The PDK used here is IHP SG13G2 with a modified .lib file: the timing, capacitance and power values were changed, while the .lef, .gds and wire RC files are unchanged. All results below are for the modified .lib, and differ from what the original PDK gives.

`src/rtl/fifo_wr_arbiter_pkg.sv`:
```
// Shared types and helpers for the FIFO write-side arbiter.
package fifo_wr_arbiter_pkg;

  // Arbiter FSM state encodings.
  typedef enum logic [1:0] {
    ST_IDLE  = 2'd0,
    ST_GRANT = 2'd1,
    ST_FLUSH = 2'd2
  } state_e;

  // Width needed to hold values 0..n-1. Never returns less than 1 bit.
  function automatic int clog2_min1(input int n);
    return (n <= 2) ? 1 : $clog2(n);
  endfunction

endpackage

```
`src/rtl/fifo_wr_arbiter_rr_picker.sv`:
```
// Round-robin picker: returns the first set request bit at or after rr_ptr,
// wrapping at NREQ-1 back to 0. Purely combinational.
module fifo_wr_arbiter_rr_picker
  import fifo_wr_arbiter_pkg::*;
#(
  parameter int NREQ = 4
) (
  input  logic [NREQ-1:0]                req,
  input  logic [clog2_min1(NREQ)-1:0]    rr_ptr,
  output logic                           any,
  output logic [clog2_min1(NREQ)-1:0]    idx
);

  localparam int IW = clog2_min1(NREQ);

  // Scan requesters starting at rr_ptr; the first hit wins.
  always_comb begin
    // NOTE: every output gets a default before the loop, so no path through
    // this block leaves a value held over and no latch is inferred.
    any = 1'b0;
    idx = '0;
    for (int i = 0; i < NREQ; i++) begin
      int j;
      j = int'(rr_ptr) + i;
      if (j >= NREQ) j = j - NREQ;
      if (!any && req[IW'(j)]) begin
        any = 1'b1;
        idx = IW'(j);
      end
    end
  end

endmodule

```
`src/rtl/fifo_wr_arbiter.sv`:
```
// Write-side arbiter for the async FIFO: shares the FIFO insert port among
// NREQ producers with round-robin, burst-limited grants, and sequences flush
// requests so a flush never lands in the middle of a beat.
module fifo_wr_arbiter
  import fifo_wr_arbiter_pkg::*;
#(
  parameter int NREQ  = 4,
  parameter int WIDTH = 32,
  parameter int BURST = 4
) (
  input  logic                         clk_in,
  input  logic                         reset,
  input  logic [NREQ-1:0]              req,
  input  logic [NREQ*WIDTH-1:0]        req_data,
  output logic [NREQ-1:0]              ready,
  input  logic                         flush_req,
  input  logic                         full,
  output logic                         insert,
  output logic [WIDTH-1:0]             data_out,
  output logic                         flush,
  output logic [clog2_min1(NREQ)-1:0]  gnt_id,
  output logic                         busy
);

  localparam int IW = clog2_min1(NREQ);
  localparam int CW = clog2_min1(BURST);
  localparam logic [CW-1:0] BURST_LAST = CW'(BURST - 1);
  localparam logic [IW-1:0] PTR_LAST   = IW'(NREQ - 1);

  state_e          state;
  logic [IW-1:0]   rr_ptr;
  logic [CW-1:0]   burst_cnt;
  logic            pick_any;
  logic [IW-1:0]   pick_idx;
  logic [IW-1:0]   next_ptr;
  logic            in_grant;

  fifo_wr_arbiter_rr_picker #(.NREQ(NREQ)) u_rr_picker (
    .req    (req),
    .rr_ptr (rr_ptr),
    .any    (pick_any),
    .idx    (pick_idx)
  );

  assign in_grant = (state == ST_GRANT);
  // Rotation point after the current grant; explicit wrap handles NREQ that
  // is not a power of two.
  assign next_ptr = (gnt_id == PTR_LAST) ? '0 : gnt_id + 1'b1;

  // Handshake and data path: zero-latency accept for the granted requester.
  always_comb begin
    ready    = '0;
    data_out = '0;
    if (in_grant) begin
      ready[gnt_id] = ~full & ~flush_req;
      for (int i = 0; i < NREQ; i++) begin
        if (IW'(i) == gnt_id) data_out = req_data[i*WIDTH +: WIDTH];
      end
    end
  end

  // ready is zero outside GRANT and while full/flush_req, so insert can
  // never fire during a stall or a flush.
  assign insert = req[gnt_id] & ready[gnt_id];
  assign flush  = (state == ST_FLUSH);
  assign busy   = (state != ST_IDLE);

  // Arbitration FSM with grant pointer, round-robin pointer and burst count.
  always_ff @(posedge clk_in or negedge reset) begin
    if (!reset) begin
      state     <= ST_IDLE;
      rr_ptr    <= '0;
      burst_cnt <= '0;
      gnt_id    <= '0;
    end else begin
      // NOTE: non-blocking assignments here so every register in this block
      // updates from pre-edge values, independent of statement order.
      case (state)
        ST_IDLE: begin
          if (flush_req) begin
            state <= ST_FLUSH;
          end else if (pick_any) begin
            state     <= ST_GRANT;
            gnt_id    <= pick_idx;
            burst_cnt <= '0;
          end
        end

        ST_GRANT: begin
          if (flush_req) begin
            state  <= ST_FLUSH;
            rr_ptr <= next_ptr;
          end else if (!req[gnt_id]) begin
            state  <= ST_IDLE;
            rr_ptr <= next_ptr;
          end else if (insert) begin
            if (burst_cnt == BURST_LAST) begin
              state  <= ST_IDLE;
              rr_ptr <= next_ptr;
            end else begin
              burst_cnt <= burst_cnt + 1'b1;
            end
          end
          // full: hold grant, counter frozen.
        end

        ST_FLUSH: state <= ST_IDLE;

        default:  state <= ST_IDLE;
      endcase
    end
  end

endmodule

```
`config.mk`:
```
export PLATFORM = ihp-sg13g2
export DESIGN_NAME = fifo_wr_arbiter
export DESIGN_NICKNAME = d
export VERILOG_FILES = /design/src/rtl/fifo_wr_arbiter_pkg.sv /design/src/rtl/fifo_wr_arbiter_rr_picker.sv /design/src/rtl/fifo_wr_arbiter.sv
export SDC_FILE = /design/constraint.sdc
export NUM_CORES = 1
export LEC_CHECK = 0
export BUFFER_PORTS_ARGS = -buffer_cell sg13g2_buf_2
export CORE_MARGIN = 20
export CORE_UTILIZATION = 43
export CTS_CLUSTER_DIAMETER = 200
export CTS_CLUSTER_SIZE = 5
export DETAILED_ROUTE_END_ITERATION = 8
export LIB_FILES = /design/modified/sg13g2_stdcell_typ_1p20V_25C.lib
export MAX_ROUTING_LAYER = Metal4
export PLACE_DENSITY = 0.84
export SETUP_SLACK_MARGIN = 0.3
export SLEW_MARGIN = 20
export SYNTH_ARGS = -nofsm -noshare
export SYNTH_HDL_FRONTEND = slang
export SYNTH_SLANG_ARGS = --single-unit
export TNS_END_PERCENT = 50
```
`constraint.sdc`:
```
create_clock -name clk_in -period 3.6 [get_ports clk_in]
set_input_delay 0.18 -clock clk_in [delete_from_list [all_inputs] [get_ports clk_in]]
set_output_delay 0.18 -clock clk_in [all_outputs]
set_load 0.005 [all_outputs]
```
`ihp-sg13g2_excerpts/config.mk`:
```
# From ihp-sg13g2/config.mk (excerpt)
# A value set with ?= is a default, which the design's own settings replace.
export DONT_USE_CELLS += \
sg13g2_lgcp_1 \
sg13g2_sighold \
sg13g2_slgcp_1 \
sg13g2_dfrbp_2
export IO_PLACER_V ?= Metal2
export IO_PLACER_H ?= Metal3
export MIN_ROUTING_LAYER    ?= Metal2
export MAX_ROUTING_LAYER    ?= Metal5
```
`ihp-sg13g2_excerpts/tech.lef`:
```
# From ihp-sg13g2/lef/sg13g2_tech.lef (excerpt)
LAYER Metal1
  TYPE ROUTING ;
  DIRECTION HORIZONTAL ;
  PITCH 0.42 ;
  WIDTH 0.16 ;
END Metal1
LAYER Metal2
  TYPE ROUTING ;
  DIRECTION VERTICAL ;
  PITCH 0.48 ;
  WIDTH 0.20 ;
END Metal2
LAYER Metal3
  TYPE ROUTING ;
  DIRECTION HORIZONTAL ;
  PITCH 0.42 ;
  WIDTH 0.20 ;
END Metal3
LAYER Metal4
  TYPE ROUTING ;
  DIRECTION VERTICAL ;
  PITCH 0.48 ;
  WIDTH 0.20 ;
END Metal4
LAYER Metal5
  TYPE ROUTING ;
  DIRECTION HORIZONTAL ;
  PITCH 0.42 ;
  WIDTH 0.20 ;
END Metal5
# From ihp-sg13g2/lef/sg13g2_stdcell.lef (excerpt)
SITE CoreSite
  CLASS CORE ;
  SIZE 0.48 BY 3.78 ;
END CoreSite
```
`ihp-sg13g2_excerpts/setRC.tcl`:
```
# From ihp-sg13g2/setRC.tcl (excerpt)
# kohm/um and pF/um, for estimates until the routed wires are extracted.
set_layer_rc -layer Metal2 -resistance 2.53519E-03 -capacitance 1.69121E-04
set_layer_rc -layer Metal3 -resistance 1.54329E-03 -capacitance 1.82832E-04
set_layer_rc -layer Metal4 -resistance 6.31424E-04 -capacitance 1.66454E-04
set_layer_rc -layer Metal5 -resistance 6.84051E-04 -capacitance 8.57431E-05
set_wire_rc -signal -resistance 2.07259E-03 -capacitance 1.73072E-04
set_wire_rc -clock -resistance 2.48603E-03 -capacitance 1.44812E-04
```
`ihp-sg13g2_excerpts/modified/cells.lib`:
```
/* modified .lib: these are not the original PDK's values */
/* Excerpt of the modified library that the flow read. Cells: for some kinds of gate, the type with
   the most total area after synthesis of run 1. Some cells of the worst setup path after synthesis
   of run 1 are included. Some of that path's arcs have their delay table, with only the index
   points near the path's slews and loads. Where several tables fit an arc's edges, the slowest sets
   its delay; tables that set no delay on this path are left out. Further tables are examples, with
   their first few index points only. Everything else is left out. */
/* /design/modified/sg13g2_stdcell_typ_1p20V_25C.lib (modified) */
library (sg13g2_stdcell_typ_1p20V_25C) {
  delay_model : table_lookup;
  capacitive_load_unit (1,pf);
  leakage_power_unit : "1pW";
  time_unit : "1ns";
  voltage_unit : "1V";
  nom_voltage : 1.2;
  power_lut_template (POWER_7x7ds1) {
    variable_1 : input_transition_time;
    variable_2 : total_output_net_capacitance;
  }
  lu_table_template (TIMING_DELAY_7x7ds1) {
    variable_1 : input_net_transition;
    variable_2 : total_output_net_capacitance;
  }
  power_lut_template (passive_POWER_7x1ds1) {
    variable_1 : input_transition_time;
  }
  cell (sg13g2_a221oi_1) {
    area : 14.5152;
    cell_leakage_power : 164.17;
    pin (Y) {
      direction : "output";
      function : "!((A1*A2)+(B1*B2)+C1)";
      timing () {
        related_pin : "A1";
        timing_sense : negative_unate;
        timing_type : combinational;
        cell_rise (TIMING_DELAY_7x7ds1) {
          index_1 ("0.0186, 0.0966");
          index_2 ("0.001, 0.0234");
          values ( \
            "0.170864, 0.49176", \
            "0.216219, 0.54048" \
          );
        }
      }
    }
    pin (A1) {
      direction : "input";
      capacitance : 0.00376752;
      rise_capacitance : 0.00373539;
      fall_capacitance : 0.00379965;
    }
    pin (A2) {
      direction : "input";
      capacitance : 0.00381314;
      rise_capacitance : 0.00387447;
      fall_capacitance : 0.00375182;
    }
    pin (B1) {
      direction : "input";
      capacitance : 0.00371415;
      rise_capacitance : 0.00370359;
      fall_capacitance : 0.00372472;
    }
    pin (B2) {
      direction : "input";
      capacitance : 0.00383615;
      rise_capacitance : 0.00391827;
      fall_capacitance : 0.00375404;
    }
    pin (C1) {
      direction : "input";
      capacitance : 0.00362699;
      rise_capacitance : 0.00372538;
      fall_capacitance : 0.00352861;
    }
  }
  cell (sg13g2_and2_1) {
    area : 9.072;
    cell_leakage_power : 151.371;
    pin (X) {
      direction : "output";
      function : "(A*B)";
      timing () {
        related_pin : "B";
        timing_sense : positive_unate;
        timing_type : combinational;
        cell_fall (TIMING_DELAY_7x7ds1) {
          index_1 ("0.0186, 0.0966, 0.174");
          index_2 ("0.001, 0.0234");
          values ( \
            "0.0792638, 0.152175", \
            "0.125602, 0.199972", \
            "0.155912, 0.232021" \
          );
        }
      }
      internal_power () {
        related_pin : "B";
        rise_power (POWER_7x7ds1) {
          index_1 ("0.0186, 0.0966");
          index_2 ("0.001, 0.0234");
          values ( \
            "0.00611864, 0.00643377", \
            "0.0059256, 0.0062077" \
          );
        }
      }
    }
    pin (A) {
      direction : "input";
      capacitance : 0.00246628;
      rise_capacitance : 0.00246804;
      fall_capacitance : 0.00246452;
    }
    pin (B) {
      direction : "input";
      capacitance : 0.00246004;
      rise_capacitance : 0.00251181;
      fall_capacitance : 0.00240826;
    }
  }
  cell (sg13g2_buf_16) {
    area : 45.36;
    cell_leakage_power : 1634.76;
    pin (X) {
      direction : "output";
      function : "A";
      timing () {
        related_pin : "A";
        timing_sense : positive_unate;
        timing_type : combinational;
        cell_rise (TIMING_DELAY_7x7ds1) {
          index_1 ("0.0186, 0.0966");
          index_2 ("0.001, 0.3744, 0.624");
          values ( \
            "0.0867529, 0.20141, 0.269705", \
            "0.145095, 0.261603, 0.329753" \
          );
        }
      }
    }
    pin (A) {
      direction : "input";
      capacitance : 0.0172204;
      rise_capacitance : 0.0175092;
      fall_capacitance : 0.0169316;
    }
  }
  cell (sg13g2_buf_8) {
    area : 23.5872;
    pin (X) {
      direction : "output";
      function : "A";
      timing () {
        related_pin : "A";
        timing_sense : positive_unate;
        timing_type : combinational;
        cell_rise (TIMING_DELAY_7x7ds1) {
          index_1 ("0.0186, 0.0966, 0.174");
          index_2 ("0.001, 0.1872");
          values ( \
            "0.0865991, 0.199502", \
            "0.145202, 0.259927", \
            "0.183328, 0.301097" \
          );
        }
      }
    }
    pin (A) {
      direction : "input";
      capacitance : 0.00865144;
      rise_capacitance : 0.00879594;
      fall_capacitance : 0.00850695;
    }
  }
  cell (sg13g2_dfrbpq_1) {
    area : 48.9888;
    cell_leakage_power : 393.097;
    pin (Q) {
      direction : "output";
      function : "IQ";
      timing () {
        related_pin : "CLK";
        timing_sense : non_unate;
        timing_type : rising_edge;
        cell_rise (TIMING_DELAY_7x7ds1) {
          index_1 ("0.0186, 0.0966");
          index_2 ("0.001, 0.0234");
          values ( \
            "0.181322, 0.257005", \
            "0.224904, 0.301254" \
          );
        }
      }
    }
    pin (CLK) {
      direction : "input";
      capacitance : 0.00337901;
      rise_capacitance : 0.00362261;
      fall_capacitance : 0.00309481;
      internal_power () {
        rise_power (passive_POWER_7x1ds1) {
          index_1 ("0.0186, 0.0966");
          values ( \
            "0.0113782, 0.0109803" \
          );
        }
      }
    }
    pin (D) {
      direction : "input";
      capacitance : 0.00173194;
      rise_capacitance : 0.00171963;
      fall_capacitance : 0.00174426;
    }
    pin (RESET_B) {
      direction : "input";
      capacitance : 0.00620573;
      rise_capacitance : 0.00621784;
      fall_capacitance : 0.00619562;
    }
    ff (IQ,IQN) {
      clear : "RESET_B'";
      clocked_on : "CLK";
      next_state : "D";
    }
  }
  cell (sg13g2_inv_1) {
    area : 5.4432;
    cell_leakage_power : 57.3329;
    pin (Y) {
      direction : "output";
      function : "!(A)";
      timing () {
        related_pin : "A";
        timing_sense : negative_unate;
        timing_type : combinational;
        cell_rise (TIMING_DELAY_7x7ds1) {
          index_1 ("0.0186, 0.0966");
          index_2 ("0.001, 0.0234, 0.039");
          values ( \
            "0.0246776, 0.101876, 0.153764", \
            "0.0478001, 0.152855, 0.20681" \
          );
        }
      }
    }
    pin (A) {
      direction : "input";
      capacitance : 0.00289612;
      rise_capacitance : 0.00294839;
      fall_capacitance : 0.00284387;
    }
  }
  cell (sg13g2_mux4_1) {
    area : 38.1024;
    cell_leakage_power : 571.919;
    pin (X) {
      direction : "output";
      function : "(A0*(!S0*!S1))+(A1*(S0*!S1))+(A2*(!S0*S1))+(A3*(S0*S1))";
      timing () {
        related_pin : "S0";
        timing_sense : negative_unate;
        timing_type : combinational;
        when : "(A2 * !A3 * S1)";
        cell_fall (TIMING_DELAY_7x7ds1) {
          index_1 ("0.0186, 0.0966, 0.174");
          index_2 ("0.001, 0.0234");
          values ( \
            "0.245492, 0.347482", \
            "0.295379, 0.397191", \
            "0.327203, 0.428904" \
          );
        }
      }
      internal_power () {
        related_pin : "S1";
        rise_power (POWER_7x7ds1) {
          index_1 ("0.0186, 0.0966");
          index_2 ("0.001, 0.0234, 0.039");
          values ( \
            "0.00580045, 0.00603382, 0.00606947", \
            "0.0060293, 0.00631197, 0.00633053" \
          );
        }
      }
    }
    pin (A0) {
      direction : "input";
      capacitance : 0.0040623;
      rise_capacitance : 0.00412578;
      fall_capacitance : 0.00399882;
    }
    pin (A1) {
      direction : "input";
      capacitance : 0.00402922;
      rise_capacitance : 0.0040888;
      fall_capacitance : 0.00396965;
    }
    pin (A2) {
      direction : "input";
      capacitance : 0.00406033;
      rise_capacitance : 0.00412129;
      fall_capacitance : 0.00399938;
    }
    pin (A3) {
      direction : "input";
      capacitance : 0.0041505;
      rise_capacitance : 0.00420975;
      fall_capacitance : 0.00409124;
    }
    pin (S0) {
      direction : "input";
      capacitance : 0.0120432;
      rise_capacitance : 0.0143528;
      fall_capacitance : 0.00973367;
    }
    pin (S1) {
      direction : "input";
      capacitance : 0.00732635;
      rise_capacitance : 0.00740702;
      fall_capacitance : 0.00724569;
    }
  }
  cell (sg13g2_nand3_1) {
    area : 9.072;
    cell_leakage_power : 72.3634;
    pin (Y) {
      direction : "output";
      function : "!(A*B*C)";
      timing () {
        related_pin : "A";
        timing_sense : negative_unate;
        timing_type : combinational;
        cell_rise (TIMING_DELAY_7x7ds1) {
          index_1 ("0.0186, 0.0966");
          index_2 ("0.001, 0.0234");
          values ( \
            "0.0263872, 0.0920688", \
            "0.050773, 0.136339" \
          );
        }
      }
    }
    pin (A) {
      direction : "input";
      capacitance : 0.00305256;
      rise_capacitance : 0.00309068;
      fall_capacitance : 0.00301443;
    }
    pin (B) {
      direction : "input";
      capacitance : 0.00319006;
      rise_capacitance : 0.0033018;
      fall_capacitance : 0.00307831;
    }
    pin (C) {
      direction : "input";
      capacitance : 0.00315792;
      rise_capacitance : 0.00328627;
      fall_capacitance : 0.00302958;
    }
  }
  cell (sg13g2_nor2_1) {
    area : 7.2576;
    cell_leakage_power : 50.5833;
    pin (Y) {
      direction : "output";
      function : "!(A+B)";
      timing () {
        related_pin : "A";
        timing_sense : negative_unate;
        timing_type : combinational;
        cell_rise (TIMING_DELAY_7x7ds1) {
          index_1 ("0.0186, 0.0966, 0.174");
          index_2 ("0.001, 0.0234");
          values ( \
            "0.0557907, 0.22998", \
            "0.0872621, 0.271373", \
            "0.104362, 0.307491" \
          );
        }
      }
    }
    pin (A) {
      direction : "input";
      capacitance : 0.00398329;
      rise_capacitance : 0.00394596;
      fall_capacitance : 0.00402063;
    }
    pin (B) {
      direction : "input";
      capacitance : 0.00382397;
      rise_capacitance : 0.00392053;
      fall_capacitance : 0.0037274;
    }
  }
  cell (sg13g2_o21ai_1) {
    area : 9.072;
    cell_leakage_power : 119.042;
    pin (Y) {
      direction : "output";
      function : "!((A1+A2)*B1)";
      timing () {
        related_pin : "A1";
        timing_sense : negative_unate;
        timing_type : combinational;
        cell_rise (TIMING_DELAY_7x7ds1) {
          index_1 ("0.0186, 0.0966");
          index_2 ("0.001, 0.0234, 0.039");
          values ( \
            "0.098257, 0.328732, 0.486546", \
            "0.140162, 0.376367, 0.534598" \
          );
        }
      }
    }
    pin (A1) {
      direction : "input";
      capacitance : 0.00323669;
      rise_capacitance : 0.00332561;
      fall_capacitance : 0.00314776;
    }
    pin (A2) {
      direction : "input";
      capacitance : 0.00320698;
      rise_capacitance : 0.00338644;
      fall_capacitance : 0.00302751;
    }
    pin (B1) {
      direction : "input";
      capacitance : 0.00308124;
      rise_capacitance : 0.00316764;
      fall_capacitance : 0.00299485;
    }
  }
  cell (sg13g2_or2_1) {
    area : 9.072;
    cell_leakage_power : 108.001;
    pin (X) {
      direction : "output";
      function : "(A+B)";
      timing () {
        related_pin : "A";
        timing_sense : positive_unate;
        timing_type : combinational;
        cell_rise (TIMING_DELAY_7x7ds1) {
          index_1 ("0.0186, 0.0966, 0.174");
          index_2 ("0.001, 0.0234");
          values ( \
            "0.0586214, 0.127235", \
            "0.0972716, 0.166429", \
            "0.122197, 0.192259" \
          );
        }
      }
    }
    pin (A) {
      direction : "input";
      capacitance : 0.00343156;
      rise_capacitance : 0.00341843;
      fall_capacitance : 0.00344468;
    }
    pin (B) {
      direction : "input";
      capacitance : 0.003193;
      rise_capacitance : 0.00326505;
      fall_capacitance : 0.00312093;
    }
  }
  cell (sg13g2_xor2_1) {
    area : 14.5152;
    cell_leakage_power : 206.995;
    pin (X) {
      direction : "output";
      function : "(A^B)";
      timing () {
        related_pin : "A";
        timing_sense : non_unate;
        timing_type : combinational;
        cell_rise (TIMING_DELAY_7x7ds1) {
          index_1 ("0.0186, 0.0966, 0.174");
          index_2 ("0.001, 0.0234, 0.039");
          values ( \
            "0.085153, 0.276467, 0.407498", \
            "0.126642, 0.324462, 0.455919", \
            "0.152032, 0.364864, 0.497421" \
          );
        }
      }
    }
    pin (A) {
      direction : "input";
      capacitance : 0.00810083;
      rise_capacitance : 0.00819725;
      fall_capacitance : 0.0080044;
    }
    pin (B) {
      direction : "input";
      capacitance : 0.00724121;
      rise_capacitance : 0.00735565;
      fall_capacitance : 0.00712677;
    }
  }
}
```
# results with the modified .lib
Yosys cells after proc, flatten, opt, wreduce, memory -nomap -nowiden. Index checks and enable logic that the tools add are counted.

Add/sub/neg operators: 9. Order comparisons: 10. Equality and inequality tests: 18. Mux-type cells: 55. Bitwise logic cells: 5. Reduce and logical (&&, ||, !) cells: 15.

Operator list (number): 32-bit two-way mux (5); 2-bit two-way mux (25); 2-bit by 4-bit less-than comparator with 1-bit output, second input constant (4); 1-bit two-way mux (15); 1-bit binary-select mux with 2-bit select (6); 2-bit != test, second input constant (5); 3-bit >= comparator, second input constant (3); 3-bit AND reduction (3); 2-bit one-hot mux with 2 select lines (2); 2-bit by 1-bit subtractor with 2-bit output, second input constant (4); 7-bit AND reduction (1); 2-bit by 2-bit adder with 3-bit output, second input constant (2); 2-bit equality test, second input constant (3); 3-bit != test, second input constant (2); 2-bit by 1-bit adder with 2-bit output, second input constant (2); 4-bit bitwise AND (1); 2-bit equality test, first input constant (2); 1-bit logical AND (4); 2-bit logical NOT (2); 4-bit two-way mux (1); 4-bit by 3-bit != test with 1-bit output, second input constant (1); 4-bit != test, second input constant (1); 2-bit nonzero test (2); 2-bit by 1-bit adder with 3-bit output, second input constant (1); 11 further kinds (15).

Register bits after elaboration: 8. Input bits: 136. Output and inout port bits: 41. Logic and storage cells: 116.

Logic depth before layout (Yosys ltp). Gate-level depths: netlist of run 1.

Depth after elaboration: 18. Mapped depth: 6. Gate-level depth less buffers: 4.

By module. Synthesis of run 1 repeated with hierarchy kept, for this count alone.

Cell total of the unflattened synthesis: 135. Area, all modules: 2670.8 µm².

By module, submodules not included: fifo_wr_arbiter (instances 1, cells an instance 121, area each 2534.7 µm², sequential area each 391.9 µm²); fifo_wr_arbiter_rr_picker (instances 1, cells an instance 14, area each 136.1 µm², sequential area each 0.0 µm²).

Worst setup path before layout of run 1. OpenSTA, ideal clock, no wires.

Path type: reg-to-output. Start point: register gnt_id[1]. End point: output port data_out[10]. Arrival time: 1.107 ns. Required time: 3.420 ns. Slack: 2.313 ns. Stages on the path, launching flop included: 6. Buffers on the path: 3. Path through: dfrbpq_1 -> buf_8 -> buf_16 -> buf_16 -> mux4_1 -> and2_1.

Cells in the longest elaborated chain, start to end: 6. Elaborated cells between the ends (all ways): 9. Classes of those cells: eq/ne: 3; mux: 5; reduce/logical: 1.

Ends and longest elaborated chain: start, declared (line fifo_wr_arbiter.sv:21) `output logic [clog2_min1(NREQ)-1:0] gnt_id,`; start signal, assigned (line fifo_wr_arbiter.sv:84) `gnt_id <= pick_idx;`; 2-bit logical NOT (line fifo_wr_arbiter.sv:57) `if (IW'(i) == gnt_id) data_out = req_data[i*WIDTH +: WIDTH];`; 32-bit two-way mux (3 in a row) (line fifo_wr_arbiter.sv:57); 32-bit two-way mux * (line fifo_wr_arbiter.sv:57); 32-bit two-way mux * (line fifo_wr_arbiter.sv:54) `if (in_grant) begin`; end, declared (line fifo_wr_arbiter.sv:19) `output logic [WIDTH-1:0] data_out,`.

Mark *: on every way between the ends. The rest lies on a longest branch, timed or not.

Worst setup path in the final report of run 1.
Start point: register gnt_id[1]. End point: output port data_out[20].

Same word-level chain as after synthesis.

The excerpt's cells in the synthesized netlist of run 1.
Cells by type: mux4_1 (number 33, area 1257.4 µm²); dfrbpq_1 (number 8, area 391.9 µm²); and2_1 (number 33, area 299.4 µm²); buf_16 (number 4, area 181.4 µm²); buf_8 (number 3, area 70.8 µm²); nor2_1 (number 7, area 50.8 µm²); o21ai_1 (number 5, area 45.4 µm²); a221oi_1 (number 3, area 43.5 µm²); nand3_1 (number 4, area 36.3 µm²); or2_1 (number 4, area 36.3 µm²); inv_1 (number 3, area 16.3 µm²); xor2_1 (number 1, area 14.5 µm²); types not in the excerpt (15) (number 39, area 448.2 µm²); all cells (number 147, area 2892.2 µm²).

Cell delays on the worst setup path before layout of run 1. OpenSTA, ideal clock, no wires.

Path type: reg-to-output. Clock arrival at the launching flip-flop: 0.0000 ns.

Arcs: dfrbpq_1 (timing arc CLK -> Q, edge in and out rise -> rise, input slew 0.0000 ns, fanout 2, load capacitance 0.0138 pF, cell delay 0.2141 ns); buf_8 (timing arc A -> X, edge in and out rise -> rise, input slew 0.0769 ns, fanout 4, load capacitance 0.0398 pF, cell delay 0.1542 ns); buf_16 (timing arc A -> X, edge in and out rise -> rise, input slew 0.0550 ns, fanout 10, load capacitance 0.1530 pF, cell delay 0.1610 ns); buf_16 (timing arc A -> X, edge in and out rise -> rise, input slew 0.0816 ns, fanout 10, load capacitance 0.1435 pF, cell delay 0.1782 ns); mux4_1 (timing arc S0 -> X, edge in and out rise -> fall, input slew 0.0794 ns, fanout 1, load capacitance 0.0024 pF, cell delay 0.2908 ns); and2_1 (timing arc B -> X, edge in and out fall -> fall, input slew 0.0464 ns, fanout 1, load capacitance 0.0050 pF, cell delay 0.1089 ns).

Arrival time: 1.1072 ns. Required time: 3.4200 ns. Slack: 2.3128 ns.

# results with the modified .lib
==> flow_results.org, run 1 <==
** Finish
- For this run, the number of standard cells in the final layout without fillers is ~330.
- Proportion of layout cells with a drive suffix above 1 :: a little under three fifths
- Commonest cells after routing, fill and taps aside :: sg13g2_buf_2, sg13g2_mux4_1, sg13g2_and2_1
- Area added between synthesis and finish :: 50.0%
- # diodes :: 0
- Final core occ :: a little over two thirds
- Final net count :: about 470
- Leading cell type in the layout, fill and taps excluded :: sg13g2_buf_2
- Fill cells in the final layout number slightly below 300.

** Setup path
- Class of the most critical setup path :: reg2out
- Arrival time of the worst setup path :: approximately 2100 ps
- Required arrival time at the worst endpoint :: between 3000 and 4000 ps
- CP Capture Type :: primary output
- Worst-path fanout max :: 8
- Kind of start point of the critical path :: flip-flop

** Routing
- DRC violation total after the first TritonRoute iteration :: between 100 and 150
- For this run, the detailed router's first-pass iteration total came to 4.
- Total detailed-routing wirelength :: 12200 um
- Once detail routing completed, the nets flagged for antenna violations numbered 0.
- Via count of the routed design :: around 2000
- Wire length per cell after detailed routing :: about 37 um
- Dividing the detail-routed via count by the number of cells gives roughly 6.0.
- Residual DRC count :: 0

** STA
- Number of max-fanout violations in the final report :: 0
- Counting I/O delays and the setup requirement, the final critical path takes between 2000 and 2500 ps.
- Final Hold Viols :: 0
- Setup repair after global routing left no endpoint under its margin.
- Measured slew at the worst slew-check pin :: around 800 ps
- Final number of setup-violating endpoints :: 0
- The max-slew violation total from the final report is 0.
- Setup tns final :: 0 ps
- The tightest hold path in the finished design has a slack of approximately 230 ps.
- Max Fclk :: 447 MHz
- Worst clock skew on the final layout :: roughly 3.2 ps
- After layout, the worst path uses about 62% of the clock period.
- Headroom to the max-slew limit came out at between 60% and 70%.

** Synth
- Syn Nets :: ~280
- Seq cells post-synth :: 8
- Number of standard cells after synthesis :: approximately 150
- Main area contributors after synthesis :: sg13g2_mux4_1, sg13g2_dfrbpq_1, sg13g2_and2_1, sg13g2_buf_16, sg13g2_mux2_1
- Of all cell types, the one taking the most synthesized area is sg13g2_mux4_1.
- In this run the mean area of a mapped cell was around 20 um2.
- Share of synthesized area occupied by flip-flops and latches :: a little over an eighth
- The number of different library cells used by synthesis comes to 27.
- Synth top area share :: between 40% and 50%
- For this run, the number of Yosys warnings is 1.
- Netlist area before placement :: about 2900 um2

** CTS
- TritonCTS built the clock tree.
- CTS placed an instance of sg13g2_buf_4 at the clock tree root.
- Clock insertion delay at the later pin of the skew report :: approximately 270 ps
- Clock-pin slew reported for the worst setup and hold paths after clock tree synthesis :: around 60 ps
- Number of clock buffers inserted by TritonCTS :: 3
- CTS hold repair buffers :: 0
- Once the clock tree was built, the setup fixing pass inserted 0 buffers.
- CTS H-tree lvls :: 1
- Clock Tree Buf Depth :: 2
- Gates resized, CTS repair :: 0
- Number of sinks handled by clock tree synthesis :: 8

** GRT
- In the global route stage, Metal3 resource usage came out at 19.5%.
- Most Crowded Layer GR :: Metal2
- The first global-routing pass estimated 17200 um of wire.
- Overall overflow remaining after global route :: 0
- Grt Metal4 use :: less than 1%
- The initial antenna violation count came to 0.
- Via count of the first global-routing pass :: 2121
- Maximum number of pins on one net before global-route repair :: 9
- Global routing consumed, on the Metal2 layer, about a quarter of the routing resources.
- Total routing usage reported by global routing :: between 10% and 20%

** Power and ir drop
- The worst-case IR drop observed on VDD is 2.13 mV.
- For this design the ratio of total power to cell area is ~220 nW/um2.
- For this design the static power due to leakage is around 180 nW.

** Floorplan
- For this design the top-level I/O count stands at between 150 and 200.
- The core region is between 6000 and 7000 um2.
- The initial utilization of the core area, before any placement, comes to 46.9%.
- Tap insertion was completed with 0 tapcells.
- The die is between 100 and 150 um tall.
- The floorplan has 20 rows.
- The floorplan step defined a die boundary enclosing about 15000 um2.
- In this run the horizontal extent of the chip is between 100 and 150 um.

** Placed design
- Port buffering added approximately 180 buffers.
- At the end of routability-driven placement, the weighted congestion stood at between 0.8 and 0.9.
- # placed instances :: 328
- HPWL reported at the end of detailed placement :: around 11000 um

** Run status
- Result of the run :: finished, final reports clean

** Min path
- The min-delay analysis places its worst path in the category in2reg.

** Flow run
- MaxCap Viol Count :: 0
cells in the mapped netlist:
| cell type | instances |
|---|---|
| sg13g2_or3_2 | 1 |
| sg13g2_a221oi_1 | 3 |
| sg13g2_o21ai_1 | 5 |
| sg13g2_mux2_2 | 1 |
| sg13g2_xor2_1 | 1 |
| sg13g2_nand4_1 | 3 |
| sg13g2_nand3_1 | 4 |
| sg13g2_inv_1 | 3 |
| sg13g2_nor2b_1 | 5 |
| sg13g2_nor4_1 | 1 |
| sg13g2_nand2b_1 | 2 |
| sg13g2_buf_2 | 4 |
| sg13g2_or2_1 | 4 |
| sg13g2_mux2_1 | 5 |
| sg13g2_nor3_1 | 3 |
| sg13g2_dfrbpq_1 | 8 |
| sg13g2_buf_16 | 4 |
| sg13g2_nor2_1 | 7 |
| sg13g2_a21oi_1 | 2 |
| sg13g2_nand3b_1 | 2 |
| sg13g2_nor2_2 | 1 |
| sg13g2_buf_4 | 3 |
| sg13g2_mux4_1 | 33 |
| sg13g2_buf_8 | 3 |
| sg13g2_and3_2 | 2 |
| sg13g2_and2_1 | 33 |
| sg13g2_nand2_1 | 4 |
flip-flops by register name, indices dropped and copies added, names as in the netlist:
signal,cells
burst_cnt,2
gnt_id,2
rr_ptr,2
state,2
logic make-up after synthesis:
kind of cell	synth area share, %
AO/OA/AOI/OAI	3.70
AND/OR/NAND/NOR	22.9
XOR/XNOR	0.502
flip-flops	13.6
multiplexers	47.3
buffers and inverters	12.0
through the flow:
stage / cell area, um2 / worst slack (ps) / power (mW)
CTS: 4340 / 1380 / 0.938
detailed placement: 4290 / 1690 / 0.894
global placement: 4290 / 1760 / 0.872
floorplan: 2890 / 2310 / 0.798
finish: 4340 / 1360 / 0.938
global route: 4340 / 1260 / 0.988
metal layers:
layer   vias to the layer above  wire [um]
Metal5                        -          0
Metal1                      978          -
Metal3                       77       6040
Metal4                        0        513
Metal2                      915       5600
cell type report:
cell class	count	area (um2)	share of cell area [%]
Clock buffer	3	43.5	1.00
Inverter	3	16.3	0.376
Multi-Input combinational cell	122	2150	49.6
Sequential cell	8	392	9.03
Timing Repair Buffer	195	1730	40.0
power by group:
part           total [mW]  switching [mW]  internal, mW
sequential          0.193          0.0261         0.167
clock              0.0436          0.0237        0.0198
combinational       0.701           0.321         0.380
worst max-delay path: stages, from the launching register on:
cell             delay (ps)
sg13g2_dfrbpq_1         300
sg13g2_buf_1            710
sg13g2_mux4_1           520
sg13g2_and2_1           140
sg13g2_buf_2            120
worst paths after layout:
kind                                       start                        to  slack [ps]  cells past startpoint
max                        gnt_id[1]$_DFFE_PN0P_              data_out[20]        1360                      4
min                                    flush_req      state[1]$_DFFE_PN0P_         230                      2
max reg2reg                gnt_id[1]$_DFFE_PN0P_      state[0]$_DFFE_PN0P_        1970                      5
min reg2reg                 state[1]$_DFFE_PN0P_      state[1]$_DFFE_PN0P_         410                      1
max in group asynchronous                  reset  burst_cnt[1]$_DFFE_PN0P_        3260                      1
min in group asynchronous                  reset     gnt_id[0]$_DFFE_PN0P_         320                      1
No activity file was read; power rests on OpenSTA's default activity.
==> inputs of run 2 (changes only) <==
--- a/config.mk
+++ b/config.mk
@@ -7,13 +7,13 @@
 export LEC_CHECK = 0
 export BUFFER_PORTS_ARGS = -buffer_cell sg13g2_buf_2
 export CORE_MARGIN = 20
-export CORE_UTILIZATION = 43
+export CORE_UTILIZATION = 36
 export CTS_CLUSTER_DIAMETER = 200
 export CTS_CLUSTER_SIZE = 5
 export DETAILED_ROUTE_END_ITERATION = 8
 export LIB_FILES = /design/modified/sg13g2_stdcell_typ_1p20V_25C.lib
 export MAX_ROUTING_LAYER = Metal4
-export PLACE_DENSITY = 0.84
+export PLACE_DENSITY = 0.74
 export SETUP_SLACK_MARGIN = 0.3
 export SLEW_MARGIN = 20
 export SYNTH_ARGS = -nofsm -noshare
==> constraint.sdc (replaced) <==
create_clock -name clk_in -period 2 [get_ports clk_in]
set_input_delay 0.1 -clock clk_in [delete_from_list [all_inputs] [get_ports clk_in]]
set_output_delay 0.1 -clock clk_in [all_outputs]
set_load 0.005 [all_outputs]
# results with the modified .lib
==> flow_results.org, run 2 (synthesis results as in run 1) <==
** Placed design
- The total placed instance area was 4370 um2 (was 4290 um2).
- Final weighted congestion of routability-driven global placement :: 0.818 (was 0.874)
- The count of input and output buffers came to 176 (unchanged).
- HPWL reported at the end of detailed placement :: 9700 um (was 11000 um)

** CTS
- The register clock-pin slew on the reported worst setup and hold paths is 60 ps (about the same).
- Clock insertion delay at the later pin of the skew report :: 270 ps (about the same)
- CTS H-tree lvls :: 1 (unchanged)
- CTS hold repair buffers :: 0 (unchanged)
- The root buffer cell was sg13g2_buf_4 (unchanged).
- Number of clock buffers inserted by TritonCTS :: 3 (unchanged)
- Number of sinks handled by clock tree synthesis :: 8 (unchanged)
- Clock Tree Buf Depth :: 2 (unchanged)
- Clock tree from TritonCTS :: done (unchanged)

** Power and ir drop
- The part of the power in registers came to 21.0% (was 20.6%).
- Part of the total power dissipated in the clock network :: 4.2% (was 4.7%)
- Share of power burned in combinational logic :: 74.8% (about the same)
- The cell area power density was 391 nW/um2 (was 216 nW/um2).
- The cell leakage power is 280 nW (was 177 nW).
- Switching fraction of total power :: 38.0% (was 39.6%)
- Switching power total :: 684 uW (was 371 uW)
- Peak VDD IR :: 2.93 mV (was 2.13 mV)
- Int Pwr :: 1.12 mW (was 566 uW)

** Flow run
- The max capacitance violation total is 0 (unchanged).

** STA
- In the finished design, the share of the clock period the worst path needs comes to between 80% and 90%.
- The relative slew slack is 88.4% (was 67.3%).
- Number of max-fanout violations in the final report :: 0 (unchanged)
- Static timing analysis puts the maximum clock frequency at approximately 600 MHz.
- Worst clock skew on the final layout :: 2.00 ps (was 3.19 ps)
- RSZ-0062 raised after global routing: true (was false).
- The number of failing hold endpoints at the final stage was 0 (unchanged).
- Shortest clock period the worst path allows after layout :: about 1700 ps
- Setup tns final :: 0 ps (unchanged)
- Measured slew at the worst slew-check pin :: 290 ps (was 821 ps)
- Final-report max-slew violation count :: 0 (unchanged)
- Final number of setup-violating endpoints :: 0 (unchanged)

** Floorplan
- The area enclosed by the die boundary came to 16800 um2 (was 14900 um2).
- Height of the chip :: 130 um (was 122 um)
- Top-level I/O count :: 177 (unchanged)
- The tap cell instance count is 0 (unchanged).
- The chip width is 130 um (was 122 um).
- The placeable core area came to 7760 um2 (was 6170 um2).
- Starting density of the core :: 37.3% (was 46.9%)
- The total number of placement rows is 23 (was 20).

** Finish
- The most common cell after layout, fill and taps aside is sg13g2_buf_2 (unchanged).
- Proportion of layout cells with a drive suffix above 1 :: 60.7% (was 55.6%)
- Commonest cells after routing, fill and taps aside: sg13g2_buf_2, sg13g2_mux4_1, sg13g2_and2_1 (unchanged).
- The area growth from synthesis to layout came to 59.3% (was 50.0%).
- The total inserted antenna cells came to 0 (unchanged).
- Post-route design area :: 4610 um2 (was 4340 um2)
- The count of filler cells inserted in the layout is 421 (was 293).
- Final net count :: 474 (was 469)

** GRT
- The initial antenna violation count is 0 (unchanged).
- Global-route wire length before repair :: 15400 um (was 17200 um)
- Maximum number of pins on one net before global-route repair :: 9 (unchanged)
- The aggregate global routing overflow was 0 (unchanged).
- Via count of the first global-routing pass :: 1967 (was 2121)
- Total routing usage reported by global routing :: 11.6% (was 15.5%)

** Routing
- The iteration count of the initial detailed-routing pass came to 4 (unchanged).
- Wire length per cell after detailed routing :: 32.8 um (was 36.7 um)
- DRC violation total after the first TritonRoute iteration :: 85 (was 113)
- Total detailed-routing wirelength :: 11000 um (was 12200 um)
- Via density per instance :: 5.61 (was 5.95)
- The post-detailed-route count of antenna-violating nets was 0 (unchanged).
- Via count of the routed design :: 1884 (was 1970)
- Residual DRC count :: 0 (unchanged)

** Setup path
- The data required time at the worst endpoint was 1900 ps (was 3420 ps).
- The endpoint kind of the worst setup timing path is a primary output (unchanged).
- The kind of critical path was reg2out (unchanged).
- Arrival time of the worst setup path :: 1570 ps (was 2060 ps)
- Kind of start point of the critical path :: flip-flop (unchanged)
- The setup slack of the most critical reg-to-reg path is 530 ps (was 1970 ps).
- Worst-path fanout max :: 5 (was 8)

** Run status
- Result of the run :: finished, final reports clean (unchanged)

** Min path
- The worst min-delay path category is in2reg (unchanged).
[run 2: changes by cell type in the layout (fill, tap and decap cells not counted)]
| cell | change |
|---|---|
| sg13g2_buf_1 | -12 |
| sg13g2_buf_8 | +7 |
| sg13g2_buf_2 | +4 |
| sg13g2_buf_4 | +4 |
| sg13g2_buf_16 | +2 |
| sg13g2_dfrbpq_1 | -2 |
| sg13g2_dfrbpq_2 | +2 |
| sg13g2_nor2b_1 | -1 |
| sg13g2_nor2b_2 | +1 |
[run 2: final cells by class]
type / count / area [um2] / share of cell area, %
inverters: 3 / 16.3 / 0.354
multi-input cells: 122 / 2160 / 46.8
flip-flops and latches: 8 / 396 / 8.58
clock buffers: 3 / 43.5 / 0.945
repair buffers: 200 / 2000 / 43.3
[run 2: worst paths after layout]
kind	startpoint	to	depth (start not counted)
worst max-delay path	state[0]$_DFFE_PN0P_	insert	6
worst min-delay path	flush_req	state[0]$_DFFE_PN0P_	2
worst max register to register	state[0]$_DFFE_PN0P_	state[0]$_DFFE_PN0P_	5
worst min register to register	state[1]$_DFFE_PN0P_	state[1]$_DFFE_PN0P_	1
max in group asynchronous	reset	state[0]$_DFFE_PN0P_	1
min in group asynchronous	reset	gnt_id[1]$_DFFE_PN0P_	1
[run 2: power groups by stage]
stage,logic (mW),registers [mW],clock network [mW]
3_5_place_dp,1.26,0.374,0
2_1_floorplan,1.10,0.336,0
4_1_cts,1.30,0.381,0.0771
5_1_grt,1.43,0.383,0.0822
6_report,1.35,0.378,0.0757
3_3_place_gp,1.24,0.371,0
[run 2: per-layer routing]
metal | wire [um] | vias to the layer above | track usage, %
Metal3 | 4700 | 45 | 12.9
Metal1 | - | 987 | -
Metal5 | 0 | - | -
Metal2 | 6140 | 852 | 21.5
Metal4 | 176 | 0 | 0
[run 2: per-stage QoR]
stage | hold slack, ps | setup slack, ps | utilization (%) | power (mW) | instances
after global placement | 381 | 355 | 56.2 | 1.61 | 327
after CTS | 126 | 287 | 58.0 | 1.75 | 330
after detailed placement | 383 | 304 | 56.2 | 1.63 | 327
after floorplan | 172 | 793 | - | 1.44 | 147
final | 127 | 326 | 59.4 | 1.80 | 336
after global routing | 142 | 245 | 59.4 | 1.89 | 336
[run 2: worst max-delay path, cell delays in order, from the launching register on]
cell and delay (ps):
sg13g2_dfrbpq_1 280, sg13g2_nor2b_2 260, sg13g2_buf_1 210, sg13g2_and3_2 240, sg13g2_nor2_2 70, sg13g2_nor2b_1 90
sg13g2_buf_2 140
[run 2: repair_timing]
item	CTS	global route
setup endpoints to repair	36	27
endpoints found under the hold margin	0	0
setup buffers	0	6
gates resized for setup	17	5
==> inputs of run 3 (changes only) <==
--- a/config.mk
+++ b/config.mk
@@ -7,13 +7,13 @@
 export LEC_CHECK = 0
 export BUFFER_PORTS_ARGS = -buffer_cell sg13g2_buf_2
 export CORE_MARGIN = 20
-export CORE_UTILIZATION = 36
+export CORE_UTILIZATION = 40
 export CTS_CLUSTER_DIAMETER = 200
 export CTS_CLUSTER_SIZE = 5
 export DETAILED_ROUTE_END_ITERATION = 8
 export LIB_FILES = /design/modified/sg13g2_stdcell_typ_1p20V_25C.lib
 export MAX_ROUTING_LAYER = Metal4
-export PLACE_DENSITY = 0.74
+export PLACE_DENSITY = 0.78
 export SETUP_SLACK_MARGIN = 0.3
 export SLEW_MARGIN = 20
 export SYNTH_ARGS = -nofsm -noshare
==> constraint.sdc (replaced) <==
create_clock -name clk_in -period 1.6 [get_ports clk_in]
set_input_delay 0.08 -clock clk_in [delete_from_list [all_inputs] [get_ports clk_in]]
set_output_delay 0.08 -clock clk_in [all_outputs]
set_load 0.005 [all_outputs]
# results with the modified .lib
==> flow_results.org, run 3 (synthesis results as in run 1) <==
** Routing
- The DRC marker count from the first detailed-route iteration came to 108 (was 85).
- Wire length per cell after detailed routing :: 34.0 um (was 32.8 um)
- The detailed-route wire length is 11800 um (was 11000 um).
- The iteration count of the initial detailed-routing pass came to 4 (unchanged).
- The number of vias after detailed routing came to 1961 (was 1884).
- Residual DRC count :: 0 (unchanged)
- The vias per cell is 5.67 (was 5.61).
- The post-detailed-route count of antenna-violating nets came to 0 (unchanged).

** Setup path
- Crit path largest cell delay :: 250 ps (was 280 ps)
- Cell-by-cell listing of the critical path: nor2b_2 -> buf_8 -> nand3_1 -> nor2_1 -> buf_2 (was nor2b_2 -> buf_1 -> and3_2 -> nor2_2 -> nor2b_1 -> buf_2).
- The data required time at the worst endpoint is 1520 ps (was 1900 ps).
- Class of the most critical setup path :: reg2out (unchanged)
- The worst path arrival time was 1430 ps (was 1570 ps).
- Critical Path Slowest Stage Cell :: sg13g2_nor2b_2 (was sg13g2_dfrbpq_1)
- Capture instance of the worst register-to-register path :: burst_cnt[1]$_DFFE_PN0P_ (was state[0]$_DFFE_PN0P_)
- The critical path's top delay family is simple AND/OR/NAND/NOR gates (unchanged).
- The reg-to-reg startpoint was gnt_id[1]$_DFFE_PN0P_ (was state[0]$_DFFE_PN0P_).
- Cell depth of the worst flop-to-flop path :: 6 (was 5)
- The kind of launch point of the worst setup path was a flip-flop (unchanged).
- The number of buffer and inverter stages on the critical path was 2 (unchanged).
- The endpoint kind of the worst setup timing path was a primary output (unchanged).
- The maximum net fanout on the critical path was 6 (was 5).
- Reg2Reg Setup Slack :: 130 ps (was 530 ps)

** STA
- Final Hold Viols :: 0 (unchanged)
- The setup skew after layout is 7.97 ps (was 2.00 ps).
- The relative slew slack came to 86.2% (was 88.4%).
- For this run, the top clock speed supported by timing is about 660 MHz.
- Final-report max-slew violation count :: 0 (unchanged)
- Share of the clock period used by the worst path :: between 90% and 100%
- Number of max-fanout violations in the final report :: 0 (unchanged)
- The final worst setup slack is 88.9 ps (was 326 ps).
- RSZ-0062 raised after global routing :: true (unchanged)
- Final Hold Slack :: 100 ps (was 127 ps)
- Setup tns final :: 0 ps (unchanged)
- After layout, the minimum clock period comes to roughly 1500 ps.
- The slew of the pin with the lowest slew margin is 345 ps (was 290 ps).
- Final number of setup-violating endpoints :: 0 (unchanged)

** Flow run
- MaxCap Viol Count :: 0 (unchanged)

** Min path
- The worst hold path stage count came to 2 (unchanged).
- The launch point of the worst hold path is flush_req (unchanged).
- Class of the worst hold path :: in2reg (unchanged)
- Destination of the worst hold path :: state[0]$_DFFE_PN0P_ (unchanged)

** Floorplan
- Die Wd :: 125 um (was 130 um)
- Area of the die :: 15600 um2 (was 16800 um2)
- The placeable core area is 6710 um2 (was 7760 um2).
- Top-level I/O count :: 177 (unchanged)
- Starting density of the core :: 43.1% (was 37.3%)
- FP Rows :: 21 (was 23)
- The tap cell instance count is 0 (unchanged).
- Height of the chip :: 125 um (was 130 um)

** Power and ir drop
- The cell leakage power was 194 nW (was 280 nW).
- Peak VDD IR :: 4.90 mV (was 2.93 mV)
- The net switching power figure came to 911 uW (was 684 uW).
- Share of total power in sequential cells :: 18.6% (was 21.0%)
- The proportion of total power due to net switching is 37.7% (was 38.0%).
- Tot Pwr :: 2.42 mW (was 1.80 mW)
- Power Density :: 491 nW/um2 (was 391 nW/um2)
- The design internal power is 1.51 mW (was 1.12 mW).
- Part of the total power dissipated in the clock network :: 3.9% (was 4.2%)
- The portion of total power attributed to combinational logic came to 77.5% (was 74.8%).

** GRT
- Total routing usage reported by global routing :: 13.5% (was 11.6%)
- Grt Metal4 use :: 0% (unchanged)
- The layer carrying the most global-route usage was Metal2 (unchanged).
- The initial antenna violation count was 0 (unchanged).
- The largest net degree at the start of global routing is 9 (unchanged).
- Routing usage on Metal3 :: 16.9% (was 12.9%)
- Metal2 Track Usage GR :: 22.4% (was 21.5%)
- The aggregate global routing overflow was 0 (unchanged).
- Global-route wire length before repair :: 16300 um (was 15400 um)
- Via count of the first global-routing pass :: 2114 (was 1967)

** CTS
- The number of H-tree branching levels is 1 (unchanged).
- The number of CTS-inserted buffers was 3 (unchanged).
- Clock Tree Buf Depth :: 2 (unchanged)
- The hold-fix buffer count after cts was 0 (unchanged).
- The CTS tree is done (unchanged).
- The root buffer cell was sg13g2_buf_4 (unchanged).
- The clock insertion delay at the later pin of the skew report was 270 ps (about the same).
- Clock-pin slew reported for the worst setup and hold paths after clock tree synthesis :: 60 ps (about the same)
- Number of sinks handled by clock tree synthesis :: 8 (unchanged)

** Run status
- Result of the run :: finished, final reports clean (unchanged)

** Finish
- The share of cells above drive strength 1 was 61.6% (was 60.7%).
- The most common cell after layout, fill and taps aside is sg13g2_buf_2 (unchanged).
- Commonest cells after routing, fill and taps aside :: sg13g2_buf_2, sg13g2_mux4_1, sg13g2_and2_1 (unchanged)
- The total inserted antenna cells is 0 (unchanged).
- Filler cell count :: 291 (was 421)
- The final instance area was 4930 um2 (was 4610 um2).
- Number of cells in the finished layout apart from fillers :: 346 (was 336)
- The post-layout utilization of the core is 73.5% (was 59.4%).
- Area added between synthesis and finish :: 70.4% (was 59.3%)
- Final net count :: 484 (was 474)

** Placed design
- The global placer's final weighted congestion is 0.876 (was 0.818).
- Instance area at placement :: 4490 um2 (was 4370 um2)
- Buffers added on ports :: 176 (unchanged)
- The number of placed instances, taps included is 329 (was 327).
- The placement-stage worst setup slack was 192 ps (was 304 ps).
- HPWL reported at the end of detailed placement :: 10100 um (was 9700 um)
[run 3: worst max-delay path by stage]
| stage | startpoint | endpoint | depth (start not counted) |
|---|---|---|---|
| finish | state[0]$_DFFE_PN0P_ | ready[3] | 5 |
| global route | state[0]$_DFFE_PN0P_ | ready[2] | 5 |
| CTS | state[0]$_DFFE_PN0P_ | ready[3] | 5 |
| detailed placement | gnt_id[1]$_DFFE_PN0P_ | data_out[14] | 5 |
| global placement | state[0]$_DFFE_PN0P_ | data_out[4] | 5 |
| floorplan | gnt_id[1]$_DFFE_PN0P_ | burst_cnt[1]$_DFFE_PN0P_ | 5 |
[run 3: area by class of cell]
class	count	area, um2	share of cell area, %
clock buffers	3	43.5	0.884
flip-flops and latches	8	399	8.10
inverters	3	16.3	0.331
multi-input cells	122	2170	44.1
repair buffers	210	2300	46.6
[run 3: power by group through the flow]
stage                     sequential, mW  combinational [mW]  clock [mW]
final                              0.450                1.87      0.0955
after global routing               0.459                1.96       0.104
after global placement             0.455                1.63           0
after detailed placement           0.458                1.65           0
after floorplan                    0.420                1.38           0
after CTS                          0.446                1.85      0.0993
[run 3: per-layer routing]
layer	wire length (um)	up-vias
Metal1	-	1008
Metal2	5590	888
Metal3	5790	65
Metal4	375	0
Metal5	0	-
[run 3: what timing repair did]
action                     CTS  global route
setup buffers               10             4
setup endpoints to repair   41            42
pin swaps                    8            14
gates resized for setup     25             5
